--- src/rtl/dna_pkg.sv ---
// ---------------------------------------------------------------------------
// dna_pkg
// Shared definitions for the seed-lookup / candidate-verification pipeline:
// 2-bit base encoding, default reference index width, the verifier FSM state
// type and a per-base compare helper.
// ---------------------------------------------------------------------------
package dna_pkg;

   localparam int BASE_W = 2;

   localparam logic [1:0] BASE_A = 2'b00;
   localparam logic [1:0] BASE_G = 2'b01;
   localparam logic [1:0] BASE_C = 2'b10;
   localparam logic [1:0] BASE_T = 2'b11;

   localparam int IDX_W_DEFAULT = 8;

   typedef enum logic [0:0] {
      ST_IDLE = 1'b0,
      ST_CMP  = 1'b1
   } vstate_t;

   // One when the two encoded bases differ.
   function automatic logic base_differs(input logic [BASE_W-1:0] a,
                                         input logic [BASE_W-1:0] b);
      return (a != b);
   endfunction

endpackage

--- src/rtl/cand_fifo.sv ---
// ---------------------------------------------------------------------------
// cand_fifo
// Synchronous first-word-fall-through FIFO for verifier candidates.
// A push into a full FIFO succeeds when a pop happens in the same cycle.
// Ports:
//   clk, reset   clock, asynchronous active-high reset
//   push, wdata  write strobe and data (ignored when full without pop)
//   pop          read strobe (ignored when empty)
//   rdata        head entry, valid while empty is low
//   full, empty  occupancy flags
// ---------------------------------------------------------------------------
module cand_fifo #(
   parameter int WIDTH = 28,
   parameter int DEPTH = 4
) (
   input  logic             clk,
   input  logic             reset,
   input  logic             push,
   input  logic [WIDTH-1:0] wdata,
   input  logic             pop,
   output logic [WIDTH-1:0] rdata,
   output logic             full,
   output logic             empty
);

   localparam int PTR_W = (DEPTH > 1) ? $clog2(DEPTH) : 1;
   localparam int CNT_W = PTR_W + 1;

   logic [WIDTH-1:0] mem_q [DEPTH];
   logic [PTR_W-1:0] wr_ptr_q;
   logic [PTR_W-1:0] rd_ptr_q;
   logic [CNT_W-1:0] count_q;
   logic             do_push_s;
   logic             do_pop_s;

   assign empty = (count_q == CNT_W'(0));
   assign full  = (count_q == CNT_W'(DEPTH));
   assign rdata = mem_q[rd_ptr_q];

   // Qualify strobes against occupancy; a full FIFO accepts a push only alongside a pop.
   always_comb begin
      do_pop_s  = pop && !empty;
      do_push_s = push && (!full || do_pop_s);
   end

   // Storage array; data needs no reset because occupancy is tracked separately.
   always_ff @(posedge clk) begin
      if (do_push_s) begin
         mem_q[wr_ptr_q] <= wdata;
      end
   end

   // Pointers and occupancy counter.
   always_ff @(posedge clk or posedge reset) begin
      if (reset) begin
         wr_ptr_q <= {PTR_W{1'b0}};
         rd_ptr_q <= {PTR_W{1'b0}};
         count_q  <= {CNT_W{1'b0}};
      end else begin
         if (do_push_s) begin
            wr_ptr_q <= wr_ptr_q + PTR_W'(1);
         end
         if (do_pop_s) begin
            rd_ptr_q <= rd_ptr_q + PTR_W'(1);
         end
         if (do_push_s && !do_pop_s) begin
            count_q <= count_q + CNT_W'(1);
         end else if (do_pop_s && !do_push_s) begin
            count_q <= count_q - CNT_W'(1);
         end
      end
   end

endmodule

--- src/rtl/candidate_verifier.sv ---
// ---------------------------------------------------------------------------
// candidate_verifier
// Buffers candidate alignment windows from the k-mer lookup stage and scores
// every offset of the loaded short read inside each window by mismatch count.
// Ports:
//   clk, reset                     clock, asynchronous active-high reset
//   read_load, read_in             capture a new short read (clears best/dedup)
//   cand_valid/index/window        candidate strobe, window base index, window
//   index_done                     upstream lookup finished (level)
//   hit_valid/pos/mm               one-cycle pulse per offset within budget
//   best_valid/pos/mm              lowest-mismatch hit since the last read_load
//   overflow                       sticky: a candidate was dropped on full FIFO
//   done                           sticky: upstream done and all work drained
// ---------------------------------------------------------------------------
module candidate_verifier
   import dna_pkg::*;
#(
   parameter int READ_BASES = 8,
   parameter int WIN_BASES  = 10,
   parameter int IDX_W      = IDX_W_DEFAULT,
   parameter int MAX_MM     = 1,
   parameter int FIFO_DEPTH = 4
) (
   input  logic                         clk,
   input  logic                         reset,
   input  logic                         read_load,
   input  logic [BASE_W*READ_BASES-1:0] read_in,
   input  logic                         cand_valid,
   input  logic [IDX_W-1:0]             cand_index,
   input  logic [BASE_W*WIN_BASES-1:0]  cand_window,
   input  logic                         index_done,
   output logic                         hit_valid,
   output logic [IDX_W-1:0]             hit_pos,
   output logic [3:0]                   hit_mm,
   output logic                         best_valid,
   output logic [IDX_W-1:0]             best_pos,
   output logic [3:0]                   best_mm,
   output logic                         overflow,
   output logic                         done
);

   localparam int NOFF    = WIN_BASES - READ_BASES + 1;
   localparam int OFF_W   = (NOFF > 1) ? $clog2(NOFF) : 1;
   localparam int READ_W  = BASE_W * READ_BASES;
   localparam int WIN_W   = BASE_W * WIN_BASES;
   localparam int ENTRY_W = IDX_W + WIN_W;

   vstate_t            state_q;
   logic [OFF_W-1:0]   offset_q;
   logic [IDX_W-1:0]   work_idx_q;
   logic [WIN_W-1:0]   work_win_q;
   logic [READ_W-1:0]  read_q;
   logic               dedup_valid_q;
   logic [IDX_W-1:0]   dedup_idx_q;
   logic               hit_valid_q;
   logic [IDX_W-1:0]   hit_pos_q;
   logic [3:0]         hit_mm_q;
   logic               best_valid_q;
   logic [IDX_W-1:0]   best_pos_q;
   logic [3:0]         best_mm_q;
   logic               overflow_q;
   logic               done_q;

   logic               dup_s;
   logic               push_req_s;
   logic               accept_s;
   logic               drop_s;
   logic               pop_s;
   logic               last_off_s;
   logic               fifo_full_s;
   logic               fifo_empty_s;
   logic [ENTRY_W-1:0] fifo_rdata_s;
   logic [WIN_W-1:0]   win_shift_s;
   logic [3:0]         mm_s;
   logic               hit_s;
   logic [IDX_W-1:0]   pos_s;
   logic               best_upd_s;
   logic               done_set_s;

   cand_fifo #(
      .WIDTH (ENTRY_W),
      .DEPTH (FIFO_DEPTH)
   ) u_fifo (
      .clk   (clk),
      .reset (reset),
      .push  (accept_s),
      .wdata ({cand_index, cand_window}),
      .pop   (pop_s),
      .rdata (fifo_rdata_s),
      .full  (fifo_full_s),
      .empty (fifo_empty_s)
   );

   assign last_off_s = (offset_q == OFF_W'(NOFF - 1));

   // Candidate admission: duplicate filter, pop request, and push/drop decision.
   always_comb begin
      dup_s      = dedup_valid_q && (cand_index == dedup_idx_q);
      push_req_s = cand_valid && !dup_s;
      if (state_q == ST_IDLE) begin
         pop_s = !fifo_empty_s;
      end else if (state_q == ST_CMP) begin
         pop_s = last_off_s && !fifo_empty_s;
      end else begin
         pop_s = 1'b0;
      end
      accept_s   = push_req_s && (!fifo_full_s || pop_s);
      drop_s     = push_req_s && fifo_full_s && !pop_s;
      done_set_s = index_done && fifo_empty_s && (state_q == ST_IDLE) && !accept_s;
   end

   // Parallel base compare of the read against the window slice at the current offset.
   always_comb begin
      win_shift_s = work_win_q >> {offset_q, 1'b0};
      mm_s        = 4'd0;
      for (int b = 0; b < READ_BASES; b++) begin
         mm_s = mm_s + 4'(base_differs(read_q[BASE_W*b +: BASE_W],
                                       win_shift_s[BASE_W*b +: BASE_W]));
      end
      hit_s      = (state_q == ST_CMP) && (mm_s <= 4'(MAX_MM));
      pos_s      = work_idx_q + IDX_W'({offset_q, 1'b0});
      best_upd_s = hit_s && (!best_valid_q || (mm_s < best_mm_q));
   end

   // Verifier FSM: loads candidates from the FIFO and steps through the offsets.
   always_ff @(posedge clk or posedge reset) begin
      if (reset) begin
         state_q    <= ST_IDLE;
         offset_q   <= {OFF_W{1'b0}};
         work_idx_q <= {IDX_W{1'b0}};
         work_win_q <= {WIN_W{1'b0}};
      end else begin
         case (state_q)
            ST_IDLE: begin
               if (pop_s) begin
                  state_q    <= ST_CMP;
                  offset_q   <= {OFF_W{1'b0}};
                  work_idx_q <= fifo_rdata_s[ENTRY_W-1:WIN_W];
                  work_win_q <= fifo_rdata_s[WIN_W-1:0];
               end
            end
            ST_CMP: begin
               if (!last_off_s) begin
                  offset_q <= offset_q + OFF_W'(1);
               end else if (pop_s) begin
                  // Back-to-back candidate: restart offsets without a bubble.
                  offset_q   <= {OFF_W{1'b0}};
                  work_idx_q <= fifo_rdata_s[ENTRY_W-1:WIN_W];
                  work_win_q <= fifo_rdata_s[WIN_W-1:0];
               end else begin
                  state_q <= ST_IDLE;
               end
            end
            default: begin
               state_q <= ST_IDLE;
            end
         endcase
      end
   end

   // Hit reporting, running best, read and dedup registers, sticky status flags.
   always_ff @(posedge clk or posedge reset) begin
      if (reset) begin
         hit_valid_q   <= 1'b0;
         hit_pos_q     <= {IDX_W{1'b0}};
         hit_mm_q      <= 4'd0;
         best_valid_q  <= 1'b0;
         best_pos_q    <= {IDX_W{1'b0}};
         best_mm_q     <= 4'd0;
         read_q        <= {READ_W{1'b0}};
         dedup_valid_q <= 1'b0;
         dedup_idx_q   <= {IDX_W{1'b0}};
         overflow_q    <= 1'b0;
         done_q        <= 1'b0;
      end else begin
         hit_valid_q <= hit_s;
         if (hit_s) begin
            hit_pos_q <= pos_s;
            hit_mm_q  <= mm_s;
         end
         if (read_load) begin
            read_q        <= read_in;
            best_valid_q  <= 1'b0;
            best_pos_q    <= {IDX_W{1'b0}};
            best_mm_q     <= 4'd0;
            dedup_valid_q <= 1'b0;
         end else begin
            if (best_upd_s) begin
               best_valid_q <= 1'b1;
               best_pos_q   <= pos_s;
               best_mm_q    <= mm_s;
            end
            if (accept_s) begin
               dedup_valid_q <= 1'b1;
               dedup_idx_q   <= cand_index;
            end
         end
         if (drop_s) begin
            overflow_q <= 1'b1;
         end
         if (done_set_s) begin
            done_q <= 1'b1;
         end
      end
   end

   assign hit_valid  = hit_valid_q;
   assign hit_pos    = hit_pos_q;
   assign hit_mm     = hit_mm_q;
   assign best_valid = best_valid_q;
   assign best_pos   = best_pos_q;
   assign best_mm    = best_mm_q;
   assign overflow   = overflow_q;
   assign done       = done_q;

endmodule

--- config.mk ---
export PLATFORM = ihp-sg13g2
export DESIGN_NAME = candidate_verifier
export DESIGN_NICKNAME = d
export VERILOG_FILES = /design/src/rtl/dna_pkg.sv /design/src/rtl/cand_fifo.sv /design/src/rtl/candidate_verifier.sv
export SDC_FILE = /design/constraint.sdc
export NUM_CORES = 1
export LEC_CHECK = 0
export ABC_CLOCK_PERIOD_IN_PS = 5100
export BUFFER_PORTS_ARGS = -buffer_cell sg13g2_buf_2
export CORE_MARGIN = 25
export CORE_UTILIZATION = 64
export DETAILED_ROUTE_END_ITERATION = 8
export PLACE_DENSITY = 0.93
export SYNTH_ARGS = -nofsm -noshare
export SYNTH_HDL_FRONTEND = slang
export SYNTH_SLANG_ARGS = --single-unit
--- constraint.sdc ---
create_clock -name clk -period 5.1 [get_ports clk]
set_input_delay 0.255 -clock clk [delete_from_list [all_inputs] [get_ports clk]]
set_output_delay 0.255 -clock clk [all_outputs]
set_load 0.03 [all_outputs]
--- ihp-sg13g2_excerpts/config.mk ---
# Some lines of ihp-sg13g2/config.mk
# A value set with ?= is a default, which the design's own settings replace.
export DONT_USE_CELLS += \
sg13g2_lgcp_1 \
sg13g2_sighold \
sg13g2_slgcp_1 \
sg13g2_dfrbp_2
export IO_PLACER_V ?= Metal2
export IO_PLACER_H ?= Metal3
export CORE_MARGIN ?= 17.5
export PLACE_DENSITY ?= 0.65
export MIN_ROUTING_LAYER    ?= Metal2
export MAX_ROUTING_LAYER    ?= Metal5
--- ihp-sg13g2_excerpts/tech.lef ---
# Some lines of ihp-sg13g2/lef/sg13g2_tech.lef
LAYER Metal1
  TYPE ROUTING ;
  DIRECTION HORIZONTAL ;
  PITCH 0.42 ;
  WIDTH 0.16 ;
END Metal1
LAYER Metal2
  TYPE ROUTING ;
  DIRECTION VERTICAL ;
  PITCH 0.48 ;
  WIDTH 0.20 ;
END Metal2
LAYER Metal3
  TYPE ROUTING ;
  DIRECTION HORIZONTAL ;
  PITCH 0.42 ;
  WIDTH 0.20 ;
END Metal3
LAYER Metal4
  TYPE ROUTING ;
  DIRECTION VERTICAL ;
  PITCH 0.48 ;
  WIDTH 0.20 ;
END Metal4
LAYER Metal5
  TYPE ROUTING ;
  DIRECTION HORIZONTAL ;
  PITCH 0.42 ;
  WIDTH 0.20 ;
END Metal5
# Some lines of ihp-sg13g2/lef/sg13g2_stdcell.lef
SITE CoreSite
  CLASS CORE ;
  SIZE 0.48 BY 3.78 ;
END CoreSite
--- ihp-sg13g2_excerpts/setRC.tcl ---
# Some lines of ihp-sg13g2/setRC.tcl
# kohm/um and pF/um, for estimates until the routed wires are extracted.
set_layer_rc -layer Metal2 -resistance 2.53519E-03 -capacitance 1.69121E-04
set_layer_rc -layer Metal3 -resistance 1.54329E-03 -capacitance 1.82832E-04
set_layer_rc -layer Metal4 -resistance 6.31424E-04 -capacitance 1.66454E-04
set_layer_rc -layer Metal5 -resistance 6.84051E-04 -capacitance 8.57431E-05
set_wire_rc -signal -resistance 2.07259E-03 -capacitance 1.73072E-04
set_wire_rc -clock -resistance 2.48603E-03 -capacitance 1.44812E-04
--- ihp-sg13g2_excerpts/cells.lib ---
/* An excerpt, not the whole library; the values are those that the flow read. It holds, for a
   selection of cell families, the type with the most instances after synthesis of the first run.
   Some cells of the worst setup path after synthesis of the first run are included. Delay tables
   are given for some arcs of that path, cut to the rows and columns near its slews and loads. Of an
   arc's conditions, only those that set its delay on the path are kept. The other tables are
   samples, cut to their first index points. Everything else is left out. */
/* ihp-sg13g2/lib/sg13g2_stdcell_typ_1p20V_25C.lib */
library (sg13g2_stdcell_typ_1p20V_25C) {
  delay_model : table_lookup;
  capacitive_load_unit (1,pf);
  leakage_power_unit : "1pW";
  time_unit : "1ns";
  voltage_unit : "1V";
  nom_temperature : 25;
  nom_voltage : 1.2;
  operating_conditions (sg13g2_stdcell_typ_1p20V_25C) {
    process : 1;
    temperature : 25;
    voltage : 1.2;
  }
  power_lut_template (POWER_7x7ds1) {
    variable_1 : input_transition_time;
    variable_2 : total_output_net_capacitance;
  }
  lu_table_template (TIMING_DELAY_7x7ds1) {
    variable_1 : input_net_transition;
    variable_2 : total_output_net_capacitance;
  }
  power_lut_template (passive_POWER_7x1ds1) {
    variable_1 : input_transition_time;
  }
  cell (sg13g2_buf_1) {
    area : 7.2576;
    cell_leakage_power : 110.317;
    pin (X) {
      direction : "output";
      function : "A";
      max_capacitance : 0.3;
    }
    pin (A) {
      direction : "input";
      capacitance : 0.00226339;
      rise_capacitance : 0.00229273;
      fall_capacitance : 0.00223405;
    }
  }
  cell (sg13g2_buf_4) {
    area : 14.5152;
    pin (X) {
      direction : "output";
      function : "A";
      max_capacitance : 1.2;
      timing () {
        related_pin : "A";
        timing_sense : positive_unate;
        timing_type : combinational;
        cell_rise (TIMING_DELAY_7x7ds1) {
          index_1 ("0.0186, 0.0966");
          index_2 ("0.001, 0.0936, 0.156");
          values ( \
            "0.0708627, 0.146472, 0.190494", \
            "0.112562, 0.189354, 0.233147" \
          );
        }
      }
    }
    pin (A) {
      direction : "input";
      capacitance : 0.00370215;
      rise_capacitance : 0.0038592;
      fall_capacitance : 0.00354511;
    }
  }
  cell (sg13g2_dfrbpq_1) {
    area : 48.9888;
    cell_leakage_power : 510.516;
    pin (Q) {
      direction : "output";
      function : "IQ";
      max_capacitance : 0.3;
    }
    pin (CLK) {
      direction : "input";
      capacitance : 0.00276968;
      rise_capacitance : 0.00296935;
      fall_capacitance : 0.00253673;
      internal_power () {
        rise_power (passive_POWER_7x1ds1) {
          index_1 ("0.0186, 0.0966, 0.174");
          values ( \
            "0.0110468, 0.0106605, 0.0106869" \
          );
        }
      }
    }
    pin (D) {
      direction : "input";
      capacitance : 0.00141962;
      rise_capacitance : 0.00140953;
      fall_capacitance : 0.00142972;
    }
    pin (RESET_B) {
      direction : "input";
      capacitance : 0.00508666;
      rise_capacitance : 0.00509659;
      fall_capacitance : 0.00507838;
    }
    ff (IQ,IQN) {
      clear : "RESET_B'";
      clocked_on : "CLK";
      next_state : "D";
    }
  }
  cell (sg13g2_mux2_1) {
    area : 18.144;
    cell_leakage_power : 246.339;
    pin (X) {
      direction : "output";
      function : "(!S*A0)+(S*A1)";
      max_capacitance : 0.3;
      internal_power () {
        related_pin : "S";
        rise_power (POWER_7x7ds1) {
          index_1 ("0.0186, 0.0966");
          index_2 ("0.001, 0.0234, 0.039");
          values ( \
            "0.00907677, 0.00945737, 0.00948487", \
            "0.00898543, 0.00934673, 0.00940513" \
          );
        }
      }
    }
    pin (A0) {
      direction : "input";
      capacitance : 0.00278055;
      rise_capacitance : 0.00282301;
      fall_capacitance : 0.00273808;
    }
    pin (A1) {
      direction : "input";
      capacitance : 0.00288461;
      rise_capacitance : 0.0029269;
      fall_capacitance : 0.00284232;
    }
    pin (S) {
      direction : "input";
      capacitance : 0.00505031;
      rise_capacitance : 0.00509659;
      fall_capacitance : 0.00500403;
    }
  }
  cell (sg13g2_mux4_1) {
    area : 38.1024;
    pin (X) {
      direction : "output";
      function : "(A0*(!S0*!S1))+(A1*(S0*!S1))+(A2*(!S0*S1))+(A3*(S0*S1))";
      max_capacitance : 0.3;
      timing () {
        related_pin : "S0";
        timing_sense : negative_unate;
        timing_type : combinational;
        when : "(A2 * !A3 * S1)";
        cell_fall (TIMING_DELAY_7x7ds1) {
          index_1 ("0.0186, 0.0966");
          index_2 ("0.001, 0.0234");
          values ( \
            "0.194835, 0.275779", \
            "0.234428, 0.315231" \
          );
        }
      }
    }
    pin (A0) {
      direction : "input";
      capacitance : 0.0027824;
      rise_capacitance : 0.00282588;
      fall_capacitance : 0.00273892;
    }
    pin (A1) {
      direction : "input";
      capacitance : 0.00275974;
      rise_capacitance : 0.00280055;
      fall_capacitance : 0.00271894;
    }
    pin (A2) {
      direction : "input";
      capacitance : 0.00278105;
      rise_capacitance : 0.0028228;
      fall_capacitance : 0.0027393;
    }
    pin (A3) {
      direction : "input";
      capacitance : 0.00284281;
      rise_capacitance : 0.00288339;
      fall_capacitance : 0.00280222;
    }
    pin (S0) {
      direction : "input";
      capacitance : 0.00824878;
      rise_capacitance : 0.00983066;
      fall_capacitance : 0.0066669;
    }
    pin (S1) {
      direction : "input";
      capacitance : 0.00501805;
      rise_capacitance : 0.0050733;
      fall_capacitance : 0.0049628;
    }
  }
  cell (sg13g2_o21ai_1) {
    area : 9.072;
    pin (Y) {
      direction : "output";
      function : "!((A1+A2)*B1)";
      max_capacitance : 0.3;
      timing () {
        related_pin : "A1";
        timing_sense : negative_unate;
        timing_type : combinational;
        cell_fall (TIMING_DELAY_7x7ds1) {
          index_1 ("0.174, 0.3294, 0.6408");
          index_2 ("0.001, 0.0234");
          values ( \
            "0.089886, 0.206298", \
            "0.11147, 0.254549", \
            "0.137592, 0.328458" \
          );
        }
      }
    }
    pin (A1) {
      direction : "input";
      capacitance : 0.00337155;
      rise_capacitance : 0.00346418;
      fall_capacitance : 0.00327892;
    }
    pin (A2) {
      direction : "input";
      capacitance : 0.0033406;
      rise_capacitance : 0.00352754;
      fall_capacitance : 0.00315366;
    }
    pin (B1) {
      direction : "input";
      capacitance : 0.00320963;
      rise_capacitance : 0.00329962;
      fall_capacitance : 0.00311964;
    }
  }
  cell (sg13g2_or4_1) {
    area : 14.5152;
    pin (X) {
      direction : "output";
      function : "(A+B+C+D)";
      max_capacitance : 0.3;
      timing () {
        related_pin : "A";
        timing_sense : positive_unate;
        timing_type : combinational;
        cell_rise (TIMING_DELAY_7x7ds1) {
          index_1 ("0.0966, 0.174");
          index_2 ("0.001, 0.0234, 0.039");
          values ( \
            "0.11063, 0.180118, 0.224318", \
            "0.140399, 0.211122, 0.255161" \
          );
        }
      }
    }
    pin (A) {
      direction : "input";
      capacitance : 0.00258785;
      rise_capacitance : 0.00260102;
      fall_capacitance : 0.00257468;
    }
    pin (B) {
      direction : "input";
      capacitance : 0.00249715;
      rise_capacitance : 0.00253225;
      fall_capacitance : 0.00246206;
    }
    pin (C) {
      direction : "input";
      capacitance : 0.00246439;
      rise_capacitance : 0.00251537;
      fall_capacitance : 0.00241342;
    }
    pin (D) {
      direction : "input";
      capacitance : 0.00238229;
      rise_capacitance : 0.00248657;
      fall_capacitance : 0.00227801;
    }
  }
  cell (sg13g2_xnor2_1) {
    area : 14.5152;
    pin (Y) {
      direction : "output";
      function : "!(A^B)";
      max_capacitance : 0.3;
      timing () {
        related_pin : "B";
        timing_sense : positive_unate;
        timing_type : combinational;
        when : "A";
        cell_fall (TIMING_DELAY_7x7ds1) {
          index_1 ("0.0186, 0.0966");
          index_2 ("0.001, 0.0234, 0.039");
          values ( \
            "0.0719399, 0.16319, 0.226812", \
            "0.103958, 0.197621, 0.261463" \
          );
        }
      }
    }
    pin (A) {
      direction : "input";
      capacitance : 0.00562179;
      rise_capacitance : 0.00565498;
      fall_capacitance : 0.0055886;
    }
    pin (B) {
      direction : "input";
      capacitance : 0.00508831;
      rise_capacitance : 0.00510961;
      fall_capacitance : 0.00506701;
    }
  }
}
Word-level counts from Yosys, hierarchy flattened:

Memory sizes are Yosys's and may differ from the RTL's.
Cells that the tools add are included.

* register bits after elaboration: 91
* bits in latches: 0
* bits in writable memories: 112
* memory bits (read-only): 0
* input bits: 49
* output and inout bits: 28
* word-level logic and storage cells: 105
* memories kept: 1

Memory list
* u_fifo.mem_q: depth 4, bits a word 28, rd ports 1, clocked after Yosys merged registers in 0, wr ports 1, RTL line cand_fifo.sv:29 `logic [WIDTH-1:0] mem_q [DEPTH];`

* add/sub/neg operators: 13
* multiply operators: 0
* div/mod/pow operators: 0
* order comparisons: 2
* equality and inequality tests: 12
* shifts and indexed selects: 1
* muxes and demuxes: 25
* bitwise logic cells: 2
* reduce and logical (&&, ||, !) cells: 31

Operators with widths (count)
* 2-to-1 mux 20 bit: 2
* case mux 20 bit (2 select lines): 1
* 2-to-1 mux 8 bit: 4
* >> shifter 20 x 3 -> 16 bit: 1
* adder 4 x 1 -> 4 bit: 4
* inequality test 2 bit: 8
* case mux 8 bit (2 select lines): 1
* logical AND 1 bit: 15
* 2-to-1 mux 1 bit: 9
* adder 8 x 3 -> 8 bit: 1
* == test 8 bit: 1
* zero test 1 bit: 8
* 2-to-1 mux 4 bit: 2
* adder 2 x 1 -> 2 bit (second input constant): 3
* 2-to-1 mux 3 bit: 2
* nonzero test 2 bit: 3
* adder 3 x 1 -> 4 bit: 1
* <= comparator 4 x 1 -> 1 bit (second input constant): 1
* < comparator 4 bit: 1
* 2-to-1 mux 2 bit: 2
* case mux 2 bit (2 select lines): 1
* adder 2 x 1 -> 3 bit: 1
* adder 3 x 1 -> 3 bit (second input constant): 1
* == test 3 bit (second input constant): 1
* other kinds (9): 12

Longest topological paths before layout:

Gate-level depths: netlist of the first run.

* depth after elaboration: 14
* depth in mapped cells: 17
* mapped depth without buffers: 12

Cells and area by module:

A second synthesis of the first run with hierarchy kept.

* cells, all modules: 726
* area total of the unflattened synthesis: 18352.5 sq um

By module, submodules not included
* cand_fifo: instances 1, cells each 324, area an instance 10031.8 sq um, sequential area each 5829.7 sq um
* candidate_verifier: instances 1, cells each 402, area an instance 8320.7 sq um, sequential area each 4115.1 sq um

Worst setup path before layout of the first run:

OpenSTA, ideal clock, no wires.

* path type: reg-to-reg
* start point: reg offset_q[0]
* end point: reg best_pos_q[3] (netlist: best_pos[3])
* library setup time: 127 ps
* arrival time: 2313 ps
* data required time: 4973 ps
* slack: 2661 ps
* cell stages (with the launch flop): 17
* path buffers: 4
* clock period less this slack: 2439 ps
* path through: dfrbpq_1 > buf_16 > mux4_1 > xnor2_1 > a221oi_1 > o21ai_1 > buf_4 > and2_1 > buf_4 > nor4_1 > or4_1 > buf_4 > nor3_1 > a221oi_1 > a21oi_2 > or4_1 > a21oi_2

* cells in the longest elaborated chain, start to end: 13
* elaborated cells on any way between the ends: 25
* classes of those cells: add/sub: 8; order compare: 2; eq/ne: 8; shift: 1; mux: 2; reduce/logical: 4

Ends and longest elaborated chain
* start, declared: RTL line candidate_verifier.sv:49 `logic [OFF_W-1:0] offset_q;`
* start signal, assigned: RTL line candidate_verifier.sv:129 `offset_q <= {OFF_W{1'b0}};`
* start signal, assigned: RTL line candidate_verifier.sv:137 `offset_q <= {OFF_W{1'b0}};`
* start signal, assigned: RTL line candidate_verifier.sv:144 `offset_q <= offset_q + OFF_W'(1);`
* >> shifter 20 x 3 -> 16 bit: RTL line candidate_verifier.sv:114 `win_shift_s = work_win_q >> {offset_q, 1'b0};`
* inequality test 2 bit: RTL line dna_pkg.sv:26 `return (a != b);`
* adder 1 x 1 -> 2 bit: RTL line candidate_verifier.sv:117 `mm_s = mm_s + 4'(base_differs(read_q[BASE_W*b +: BASE_W],`
* adder 2 x 1 -> 3 bit: RTL line candidate_verifier.sv:117
* adder 3 x 1 -> 4 bit: RTL line candidate_verifier.sv:117
* adder 4 x 1 -> 4 bit (4 in series): RTL line candidate_verifier.sv:117
* <= comparator 4 x 1 -> 1 bit / < comparator 4 bit (equally long branches): RTL line candidate_verifier.sv:120, candidate_verifier.sv:122
* logical AND 1 bit / logical OR 1 bit (equally long branches): RTL line candidate_verifier.sv:120, candidate_verifier.sv:122
* logical AND 1 bit: RTL line candidate_verifier.sv:122 `best_upd_s = hit_s && (!best_valid_q || (mm_s < best_mm_q));`
* nonzero test 2 bit (no line)
* end signal, assigned: RTL line candidate_verifier.sv:168 `best_pos_q <= {IDX_W{1'b0}};`
* end signal, assigned: RTL line candidate_verifier.sv:184 `best_pos_q <= {IDX_W{1'b0}};`
* end signal, assigned: RTL line candidate_verifier.sv:190 `best_pos_q <= pos_s;`
* end, declared: RTL line candidate_verifier.sv:59 `logic [IDX_W-1:0] best_pos_q;`

Several ways; a longest one is shown, not always the timed one. The select of a mux whose other input is x is not followed.
A chain may end at the register's enable or synchronous reset.

Worst setup path in the final report of the first run:

Ends and elaborated chain as after synthesis.

The excerpt's cells in the synthesized netlist of the first run:

Cells by type
* dfrbpq_1: count 203, area 9944.7 sq um
* mux2_1: count 171, area 3102.6 sq um
* buf_1: count 50, area 362.9 sq um
* mux4_1: count 42, area 1600.3 sq um
* xnor2_1: count 31, area 450.0 sq um
* o21ai_1: count 27, area 244.9 sq um
* buf_4: count 5, area 72.6 sq um
* or4_1: count 4, area 58.1 sq um
* types not in the excerpt (26): count 230, area 2322.0 sq um
* total: count 763, area 18158.1 sq um

Cell delays on the worst setup path before layout of the first run:

OpenSTA, ideal clock, no wires.

* path type: reg-to-reg
* launch clock arrival: 0.0000 ns

Arcs
* dfrbpq_1: arc CLK -> Q, edge in and out rise -> rise, slew at the input 0.0000 ns, fanout 1, load 0.0173 pF, arc delay 0.1948 ns, arrival at the output 0.1948 ns
* buf_16: arc A -> X, edge in and out rise -> rise, slew at the input 0.0798 ns, fanout 8, load 0.0633 pF, arc delay 0.0980 ns, arrival at the output 0.2929 ns
* mux4_1: arc S0 -> X, edge in and out rise -> fall, slew at the input 0.0322 ns, fanout 2, load 0.0101 pF, arc delay 0.2347 ns, arrival at the output 0.5275 ns
* xnor2_1: arc B -> Y, edge in and out fall -> fall, slew at the input 0.0603 ns, fanout 4, load 0.0112 pF, arc delay 0.1313 ns, arrival at the output 0.6588 ns
* a221oi_1: arc B2 -> Y, edge in and out fall -> rise, slew at the input 0.0876 ns, fanout 3, load 0.0085 pF, arc delay 0.2001 ns, arrival at the output 0.8590 ns
* o21ai_1: arc A1 -> Y, edge in and out rise -> fall, slew at the input 0.1763 ns, fanout 1, load 0.0036 pF, arc delay 0.1035 ns, arrival at the output 0.9625 ns
* buf_4: arc A -> X, edge in and out fall -> fall, slew at the input 0.0588 ns, fanout 5, load 0.0160 pF, arc delay 0.0922 ns, arrival at the output 1.0547 ns
* and2_1: arc B -> X, edge in and out fall -> fall, slew at the input 0.0286 ns, fanout 1, load 0.0036 pF, arc delay 0.0725 ns, arrival at the output 1.1272 ns
* buf_4: arc A -> X, edge in and out fall -> fall, slew at the input 0.0230 ns, fanout 4, load 0.0120 pF, arc delay 0.0722 ns, arrival at the output 1.1994 ns
* nor4_1: arc B -> Y, edge in and out fall -> rise, slew at the input 0.0246 ns, fanout 1, load 0.0026 pF, arc delay 0.1320 ns, arrival at the output 1.3314 ns
* or4_1: arc A -> X, edge in and out rise -> rise, slew at the input 0.1145 ns, fanout 1, load 0.0039 pF, arc delay 0.1264 ns, arrival at the output 1.4578 ns
* buf_4: arc A -> X, edge in and out rise -> rise, slew at the input 0.0319 ns, fanout 4, load 0.0119 pF, arc delay 0.0869 ns, arrival at the output 1.5447 ns
* nor3_1: arc B -> Y, edge in and out rise -> fall, slew at the input 0.0300 ns, fanout 1, load 0.0030 pF, arc delay 0.0360 ns, arrival at the output 1.5808 ns
* a221oi_1: arc A2 -> Y, edge in and out fall -> rise, slew at the input 0.0518 ns, fanout 3, load 0.0142 pF, arc delay 0.2497 ns, arrival at the output 1.8305 ns
* a21oi_2: arc A1 -> Y, edge in and out rise -> fall, slew at the input 0.2444 ns, fanout 9, load 0.0276 pF, arc delay 0.1771 ns, arrival at the output 2.0076 ns
* or4_1: arc A -> X, edge in and out fall -> fall, slew at the input 0.1335 ns, fanout 1, load 0.0060 pF, arc delay 0.2410 ns, arrival at the output 2.2486 ns
* a21oi_2: arc A2 -> Y, edge in and out fall -> rise, slew at the input 0.0519 ns, fanout 1, load 0.0014 pF, arc delay 0.0640 ns, arrival at the output 2.3125 ns

* arrival time: 2.3125 ns
* data required time: 4.9732 ns
* slack: 2.6606 ns

==> results.py, run 1 <==
metrics = {
    "run_status": {
        "status": "finished clean",
    },
    "synth": {
        "yosys.area.top_type_share": 0.5477,
        "synthFlopType": "dfrbpq_1",
        "yosys.area.top_type": "dfrbpq_1",
        "synth_most_common_cell": "dfrbpq_1",
        "netlist_area_mm2": 0.01816,
        "yosysUniqueCellTypes": 34,
        "ys_ff_latch": 203,
        "netlist_top_cells_count": "203 x dfrbpq_1, 171 x mux2_1, 50 x buf_1, 42 x mux4_1",
        "yosysSeqAreaShare": 0.5477,
        "syn_avg_cell_area_um2": 23.80,
        "synthTopCellsByArea": "dfrbpq_1 55%, mux2_1 17%, mux4_1 8.8%, xnor2_1 2.5%, buf_1 2.0%",
        "syn_inst": 763,
        "yosysWarningCount": 1,
    },
    "final_layout": {
        "diodes": 0,
        "fin_area_mm2": 0.02092,
        "fin_cells": 977,
        "multi_input_comb_area_mm2": 0.007553,
        "syn2layout_area_growth_pct": 15.23,
        "fillers": 980,
        "regArea_mm2": 0.009945,
        "layout.nets": 1025,
        "drive_above_1_share": 0.1187,
    },
    "timing": {
        "drv_slew": 0,
        "period_minus_slack_ps": 3052,
        "fin_crit_sh": 0.5984,
        "slew_headroom": 0.7237,
        "finClkSkew_ps": 8.097,
        "fanout_violations": 0,
        "tightest_slew_ps": 692.8,
        "rsz0062_at_grt": "false",
        "fmax_ghz": 0.3277,
        "final_hold_viol_count": 0,
        "setup_tns_ps": 0,
        "setup_viol": 0,
    },
    "route": {
        "drc": 0,
        "ant_nets": 0,
        "drt-total-wl_um": 32770,
        "vias_per_cell": 6.796,
        "routed-via-count": 6640,
        "drtIter0Drc": 399,
        "wl_per_cell_um": 33.55,
        "first_pass_iters": 5,
    },
    "global_route": {
        "grt_max_degree": 9,
        "grt.overflow.total": 0,
        "track_usage": 0.08912,
        "grt_pass1_vias": 6833,
        "grt_pass1_wl_um": 49640,
        "antenna_found_initial": 0,
    },
    "placed_design": {
        "io_buffer_count": 76,
        "place_inst": 943,
        "hpwl_um": 22810,
        "gp_congestion": 0.5125,
        "placed_cell_area_mm2": 0.01949,
    },
    "floorplan": {
        "die_y_um": 218.4,
        "core_area_mm2": 0.02794,
        "num_rows": 44,
        "die_area_mm2": 0.04772,
        "die_x_um": 218.4,
        "taps": 0,
        "io_pins": 77,
        "start_util": 0.6499,
    },
    "cts": {
        "clock_latency_ps": 300,
        "cts_buffers": 31,
        "cts_resized": 0,
        "tritoncts": "done",
        "clockRootBuffer": "buf_8",
        "cts_setup_buffers": 0,
        "clock-sinks": 203,
        "htree_levels": 2,
        "holdBufCountCts": 0,
        "clkTransAtPathRegs_ps": 30,
        "clock_path_buffers": 3,
    },
    "pwr": {
        "power.leakage_nw": 623.4,
        "ir_worst_vdd_v": 0.006986,
        "p_total_mw": 7.507,
        "powerDensity_mw_per_mm2": 358.8,
    },
    "critical_path": {
        "crit_start": "offset_q[0]",
        "cp.required_ps": 5270,
        "max_stage_delay_ps": 340,
        "path_class": "register to register",
        "crit_arrival_ps": 3230,
        "cpMaxStageDelayCell": "mux4_1",
        "worst_setup_path_start_kind": "register",
        "worstSetupEndpointType": "register",
        "crit_fanout": 8,
        "r2r_start": "offset_q[0]",
        "worstPathCellList": "buf_1, mux4_1, xnor2_1, a221oi_1, o21ai_1, and2_1, nor4_1, or4_1, nor3_1, a221oi_1, a21oi_2, buf_1, or4_1, a21oi_2",
    },
    "worst_hold_path": {
        "worstHoldStart": "read_load",
        "hold_path_class": "primary input to register",
    },
    "flow_run": {
        "maxCapViolations": 0,
    },
}
==> power by group <==
part	switching [mW]	total, mW	internal, mW
Clock	0.461	1.35	0.893
Combinational	1.35	2.71	1.36
Sequential	0.341	3.45	3.11
Total	2.15	7.51	5.36
==> layer usage <==
metal / wire length (um) / up-vias / track usage
Metal5: 5 / - / 0
Metal4: 1343 / 2 / 0.003862
Metal3: 13370 / 218 / 0.1282
Metal2: 18050 / 3123 / 0.2369
Metal1: - / 3297 / -
==> final timing paths <==
kind	to	slack (ps)	cells past startpoint
max reg2reg	best_pos[3]	2050	14
max in group asynchronous	work_win_q[5]	3890	6
min	dedup_valid_q	120	2
min reg2reg	hit_mm[1]	270	1
min in group asynchronous	hit_pos[1]	290	2
max	best_pos[3]	2050	14
==> worst max-delay path, delay by kind of cell (launching register included) <==
family	cells	cell delay, ps
AOI/OAI and AO/OA	5	900
DFF	1	270
buffers and inverters	2	460
and+or+nand+nor	5	800
muxes	1	340
xor gates and xnor gates	1	160
==> final cells by class <==
type | instances | area share
Multi-Input combinational cell | 480 | 0.3610
Clock buffer | 34 | 0.06851
Sequential cell | 203 | 0.4753
Tie cell | 112 | 0.03885
Timing Repair Buffer | 130 | 0.05168
Inverter | 18 | 0.004683
==> registers in the layout (all words and copies together), names as in the netlist, 2 cells and up <==
signal / count
best_mm: 4
u_fifo.rd_ptr_q: 2
u_fifo.wr_ptr_q: 2
hit_mm: 4
work_win_q: 20
u_fifo.mem_q: 112
u_fifo.count_q: 3
best_pos: 8
hit_pos: 8
work_idx_q: 8
offset_q: 2
dedup_idx_q: 8
read_q: 16
==> stage by stage <==
stage               hold WS (ps)  worst slack (ps)  utilization
CTS                        101.6              2105       0.7488
detailed placement         267.9              2131       0.6975
global route               97.53              1828       0.7488
floorplan                  270.1              2661            -
global placement           265.3              2236       0.6975
finish                     122.1              2048       0.7488
==> cell usage in the layout, fill, tap and decap left out, drive strengths merged, types with 6 or more instances in the layout <==
| cell type | instances |
|---|---|
| xor2 | 13 |
| xnor2 | 31 |
| nor4 | 11 |
| a22oi | 12 |
| nand3 | 14 |
| nor2b | 9 |
| and4 | 6 |
| tiehi | 112 |
| mux2 | 171 |
| nor3 | 11 |
| dfrbpq | 203 |
| nand2 | 34 |
| a21o | 13 |
| nor2 | 15 |
| mux4 | 42 |
| or2 | 8 |
| a221oi | 12 |
| inv | 18 |
| a21oi | 17 |
| buf | 164 |
| o21ai | 27 |
| and2 | 11 |
==> cells by family after synthesis <==
family,count (synthesis),share of synthesized area
mux,213,0.2590
buf+inv,79,0.03597
compound gates,81,0.04874
xor+xnor,44,0.03517
flops,203,0.5477
simple gates,142,0.07304
other cells,1,0.0003997
Note: power is estimated with default switching activity, not from simulation.
==> run 2, diff against run 1 <==
--- a/config.mk
+++ b/config.mk
@@ -5,12 +5,12 @@
 export SDC_FILE = /design/constraint.sdc
 export NUM_CORES = 1
 export LEC_CHECK = 0
-export ABC_CLOCK_PERIOD_IN_PS = 5100
+export ABC_CLOCK_PERIOD_IN_PS = 3000
 export BUFFER_PORTS_ARGS = -buffer_cell sg13g2_buf_2
 export CORE_MARGIN = 25
-export CORE_UTILIZATION = 64
+export CORE_UTILIZATION = 60
 export DETAILED_ROUTE_END_ITERATION = 8
-export PLACE_DENSITY = 0.93
+export PLACE_DENSITY = 0.88
 export SYNTH_ARGS = -nofsm -noshare
 export SYNTH_HDL_FRONTEND = slang
 export SYNTH_SLANG_ARGS = --single-unit
==> constraint.sdc (replaced) <==
create_clock -name clk -period 3 [get_ports clk]
set_input_delay 0.15 -clock clk [delete_from_list [all_inputs] [get_ports clk]]
set_output_delay 0.15 -clock clk [all_outputs]
set_load 0.03 [all_outputs]
==> results.py, run 2 (synthesis results as in run 1) <==
metrics = {
    "cts": {
        "clock_path_buffers": 3,
        "clkTransAtPathRegs_ps": 30,
        "tritoncts": "done",
        "cts_setup_buffers": 0,
        "cts_buffers": 31,
        "clock_latency_ps": 300,
        "clock-sinks": 203,
        "htree_levels": 2,
        "clockRootBuffer": "buf_8",
        "holdBufCountCts": 0,
        "cts_resized": 0,
    },
    "pwr": {
        "ir_worst_vdd_v": 0.007296,
        "powerDensity_mw_per_mm2": 605.7,
        "power.leakage_nw": 700.6,
    },
    "critical_path": {
        "cp.required_ps": 3170,
        "crit_arrival_ps": 3020,
        "worstPathCellList": "buf_1, mux4_1, xnor2_1, nand2_1, inv_1, xnor2_1, nor4_1, or4_1, nor3_1, a221oi_1, a21oi_2, buf_1, or4_1, a21oi_2",
        "worstSetupEndpointType": "register",
        "worst_setup_path_start_kind": "register",
        "crit_family": "simple AND/OR/NAND/NOR gates",
        "path_class": "register to register",
        "max_stage_delay_ps": 290,
        "crit_buf_inv": 3,
        "cpMaxStageDelayCell": "mux4_1",
        "crit_fanout": 6,
    },
    "final_layout": {
        "syn2layout_area_growth_pct": 15.81,
        "layout_commonest_cell": "dfrbpq_1",
        "largest_register_ffs": 112,
        "fillers": 1148,
        "fin_area_mm2": 0.02103,
        "diodes": 0,
        "mostFrequentLayoutCells": "203 x dfrbpq_1, 171 x mux2_1, 112 x tiehi",
        "top_regs": "u_fifo.mem_q: 112 flops, work_win_q: 20 flops, read_q: 16 flops",
        "regMostFlops": "u_fifo.mem_q",
        "layout.nets": 1039,
        "fin_cells": 991,
        "drive_above_1_share": 0.1191,
    },
    "run_status": {
        "status": "finished clean",
    },
    "route": {
        "drtIter0Drc": 335,
        "vias_per_cell": 6.456,
        "metal4_length_um": 719,
        "first_pass_iters": 5,
        "routed-via-count": 6398,
        "drt-total-wl_um": 30160,
        "ant_nets": 0,
        "wl_per_cell_um": 30.43,
        "wl_metal2_um": 16440,
        "metal3_length_um": 13010,
        "drc": 0,
    },
    "timing": {
        "setup_viol": 0,
        "tightest_slew_ps": 464.8,
        "slew_headroom": 0.8146,
        "fmax_ghz": 0.3511,
        "fin_crit_sh": 0.9495,
        "fanout_violations": 0,
        "period_minus_slack_ps": 2848,
        "fin_ws_ps": 151.6,
        "setup_tns_ps": 0,
        "drv_slew": 0,
        "final_hold_viol_count": 0,
        "holdWs_ps": 39.51,
        "finClkSkew_ps": 6.623,
    },
    "floorplan": {
        "die_y_um": 224.0,
        "core_area_mm2": 0.02947,
        "start_util": 0.6161,
        "io_pins": 77,
        "taps": 0,
        "die_area_mm2": 0.05016,
        "num_rows": 45,
        "die_x_um": 224.0,
    },
    "placed_design": {
        "gp_congestion": 0.4997,
        "pre_cts_slack_ps": 177.3,
        "place_inst": 952,
        "io_buffer_count": 76,
        "hpwl_um": 22560,
        "placed_cell_area_mm2": 0.01956,
    },
    "global_route": {
        "grt.overflow.total": 0,
        "grt_pass1_vias": 6751,
        "grt_max_degree": 9,
        "antenna_found_initial": 0,
        "track_usage": 0.07792,
        "grt_pass1_wl_um": 46750,
    },
    "worst_hold_path": {
        "hold_path_class": "primary input to register",
    },
    "flow_run": {
        "maxCapViolations": 0,
    },
}
-- run 2: cell types whose count changed in the layout (fill, tap and decap cells not counted), sizes merged --
cell,change
buf,+14
-- run 2: worst register-to-register path, stage delays in order, from the launching register on --
cell	delay (ps)
dfrbpq_1	260
buf_1	260
mux4_1	290
xnor2_1	100
nand2_1	200
inv_1	140
xnor2_1	160
nor4_1	180
or4_1	190
nor3_1	60
a221oi_1	250
a21oi_2	180
buf_1	130
or4_1	230
a21oi_2	80
-- run 2: final cells by class --
type,count,area [um^2],share of cell area
Sequential cell,203,9945,0.4729
Multi-Input combinational cell,480,7553,0.3592
Clock buffer,34,1433,0.06816
Timing Repair Buffer,144,1187,0.05643
Tie cell,112,812.9,0.03865
Inverter,18,97.98,0.004659
-- run 2: worst paths after layout --
check | start | endpoint | slack (ps) | cells past startpoint
setup / recovery | offset_q[0] | best_pos[3] | 150 | 14
hold / removal | read_in[5] | read_q[5] | 40 | 2
setup reg to reg | offset_q[0] | best_pos[3] | 150 | 14
hold reg to reg | hit_mm[3] | hit_mm[3] | 270 | 1
max in group asynchronous | reset | work_win_q[7] | 2160 | 5
min in group asynchronous | reset | work_idx_q[4] | 280 | 3
-- run 2: metrics by stage --
step | power [mW] | util
2_1_floorplan | 9.463 | -
3_3_place_gp | 10.16 | 0.6636
3_5_place_dp | 10.33 | 0.6636
4_1_cts | 12.67 | 0.7122
5_1_grt | 13.31 | 0.7135
6_report | 12.74 | 0.7135
-- run 2: report_power, final --
part	internal [mW]	switching, mW
combinational	2.35	2.27
sequential	5.28	0.553
clock	1.52	0.770
total	9.15	3.59
-- run 2: per-layer routing --
layer   share of wire  track usage  vias up
Metal5              0            0        -
Metal4          0.024    0.0005152        0
Metal3           0.43       0.1218      154
Metal2           0.54       0.1974     2912
Metal1              -            -     3332
==> run 3, diff against run 2 <==
--- a/config.mk
+++ b/config.mk
@@ -5,12 +5,13 @@
 export SDC_FILE = /design/constraint.sdc
 export NUM_CORES = 1
 export LEC_CHECK = 0
-export ABC_CLOCK_PERIOD_IN_PS = 3000
+export ABC_CLOCK_PERIOD_IN_PS = 3700
 export BUFFER_PORTS_ARGS = -buffer_cell sg13g2_buf_2
 export CORE_MARGIN = 25
-export CORE_UTILIZATION = 60
+export CORE_UTILIZATION = 25
 export DETAILED_ROUTE_END_ITERATION = 8
-export PLACE_DENSITY = 0.88
+export PLACE_DENSITY = 0.46
+export SETUP_SLACK_MARGIN = 0.15
 export SYNTH_ARGS = -nofsm -noshare
 export SYNTH_HDL_FRONTEND = slang
 export SYNTH_SLANG_ARGS = --single-unit
==> constraint.sdc (replaced) <==
create_clock -name clk -period 3.7 [get_ports clk]
set_input_delay 0.185 -clock clk [delete_from_list [all_inputs] [get_ports clk]]
set_output_delay 0.185 -clock clk [all_outputs]
set_load 0.03 [all_outputs]
==> results.py, run 3 (synthesis results as in run 1) <==
metrics = {
    "run_status": {
        "status": "finished clean",
    },
    "route": {
        "drt-total-wl_um": 34440,
        "wl_per_cell_um": 35.18,
        "first_pass_iters": 4,
        "routed-via-count": 6161,
        "drc": 0,
        "metal3_length_um": 15950,
        "wl_metal2_um": 18360,
        "vias_per_cell": 6.293,
        "ant_nets": 0,
        "drtIter0Drc": 214,
        "metal4_length_um": 134,
    },
    "floorplan": {
        "die_x_um": 319.5,
        "start_util": 0.2553,
        "num_rows": 70,
        "io_pins": 77,
        "core_area_mm2": 0.07112,
        "die_y_um": 319.5,
        "taps": 0,
        "die_area_mm2": 0.1021,
    },
    "critical_path": {
        "worst_setup_path_start_kind": "register",
        "crit_arrival_ps": 3190,
        "worstSetupEndpointType": "register",
        "r2r_start": "offset_q[0]",
        "crit_fanout": 8,
        "cp.required_ps": 3880,
        "path_class": "register to register",
        "r2r-end": "best_pos[3]",
        "worst_r2r_path_depth": 14,
        "r2r_slack_ps": 690,
    },
    "final_layout": {
        "top_regs": "u_fifo.mem_q: 112 flops, work_win_q: 20 flops, read_q: 16 flops",
        "layout.nets": 1027,
        "syn2layout_area_growth_pct": 15.39,
        "mostFrequentLayoutCells": "203 x dfrbpq_1, 171 x mux2_1, 112 x tiehi",
        "regMostFlops": "u_fifo.mem_q",
        "largest_register_ffs": 112,
        "fin_area_mm2": 0.02095,
        "drive_above_1_share": 0.1236,
        "diodes": 0,
        "layout_commonest_cell": "dfrbpq_1",
    },
    "timing": {
        "fin_crit_sh": 0.8138,
        "drv_slew": 0,
        "fanout_violations": 0,
        "setup_viol": 0,
        "finClkSkew_ps": 9.884,
        "slew_headroom": 0.7316,
        "fmax_ghz": 0.3321,
        "rsz0062_at_grt": "false",
        "setup_tns_ps": 0,
        "final_hold_viol_count": 0,
        "tightest_slew_ps": 672.9,
        "period_minus_slack_ps": 3011,
    },
    "global_route": {
        "antenna_found_initial": 0,
        "grt_pass1_vias": 6876,
        "grt_max_degree": 9,
        "grt_pass1_wl_um": 51810,
        "grt.overflow.total": 0,
        "track_usage": 0.04411,
    },
    "cts": {
        "clock_latency_ps": 310,
        "clkTransAtPathRegs_ps": 30,
        "tritoncts": "done",
        "clockRootBuffer": "buf_8",
        "cts_setup_buffers": 0,
        "holdBufCountCts": 0,
        "htree_levels": 2,
        "cts_resized": 0,
        "clock_path_buffers": 3,
        "clock-sinks": 203,
        "cts_buffers": 31,
    },
    "placed_design": {
        "gp_congestion": 0.4765,
        "io_buffer_count": 76,
        "hpwl_um": 26230,
        "placed_cell_area_mm2": 0.01952,
    },
    "pwr": {
        "p_sw_mw": 2.900,
        "p_sw_frac": 0.2818,
        "ir_worst_vdd_v": 0.004037,
        "pwr-share-comb": 0.359,
        "power_frac_seq": 0.457,
        "powerDensity_mw_per_mm2": 491.1,
        "power.leakage_nw": 3267,
        "pwr-share-clk": 0.184,
        "intPower_mw": 7.386,
    },
    "worst_hold_path": {
        "hold_end": "read_q[15]",
        "hold_path_depth": 2,
        "worstHoldStart": "read_in[15]",
        "hold_path_class": "primary input to register",
    },
    "flow_run": {
        "maxCapViolations": 0,
    },
}
-- run 3: worst max-delay path by stage --
| stage | from | end | slack (ps) | cells past startpoint |
|---|---|---|---|---|
| floorplan | offset_q[0] | best_pos[3] | 1260 | 16 |
| global placement | offset_q[0] | best_pos[3] | 780 | 15 |
| detailed placement | offset_q[0] | best_pos[3] | 700 | 14 |
| CTS | offset_q[0] | best_pos[3] | 710 | 14 |
| global route | offset_q[0] | best_pos[3] | 510 | 14 |
| finish | offset_q[0] | best_pos[3] | 690 | 14 |
-- run 3: cell type report --
class / instances / area, um^2
tie cells: 112 / 812.9
flip-flops and latches: 203 / 9945
clock buffers: 34 / 1433
inverters: 18 / 97.98
multi-input cells: 480 / 7553
repair buffers: 132 / 1110
fillers: 4599 / 50170
-- run 3: critical path, stage by stage (launching register included) --
cell	delay, ps
dfrbpq_1	190
buf_1	280
mux4_1	350
xnor2_1	170
a221oi_1	270
o21ai_1	210
and2_1	160
nor4_1	160
or4_1	180
nor3_1	60
a221oi_1	270
a21oi_2	130
buf_1	170
or4_1	240
a21oi_2	70
-- run 3: stage by stage --
stage                     std cells  power, mW  worst slack (ps)  hold WS (ps)  utilization
after global placement          945      8.436             781.6         265.2       0.2744
after floorplan                 874      7.673              1261         270.1            -
after CTS                       979      10.38             705.1         42.69       0.2946
final                           979      10.29             689.0         71.71       0.2946
after detailed placement        945      8.455             701.5         267.4       0.2744
after global routing            979      10.87             507.1         33.71       0.2946
-- run 3: power by group through the flow --
| stage | sequential [mW] | clock, mW | combinational [mW] |
|---|---|---|---|
| global route | 4.80 | 2.01 | 4.06 |
| finish | 4.70 | 1.89 | 3.70 |
| detailed placement | 4.74 | 0 | 3.72 |
| CTS | 4.72 | 1.93 | 3.73 |
| floorplan | 4.63 | 0 | 3.04 |
| global placement | 4.74 | 0 | 3.70 |
-- run 3: routing by layer --
| layer | up-vias | track usage | part of all wire |
|---|---|---|---|
| Metal1 | 3306 | - | - |
| Metal2 | 2822 | 0.1055 | 0.53 |
| Metal3 | 33 | 0.07387 | 0.46 |
| Metal4 | 0 | 0 | 0.0039 |
| Metal5 | - | 0 | 0 |
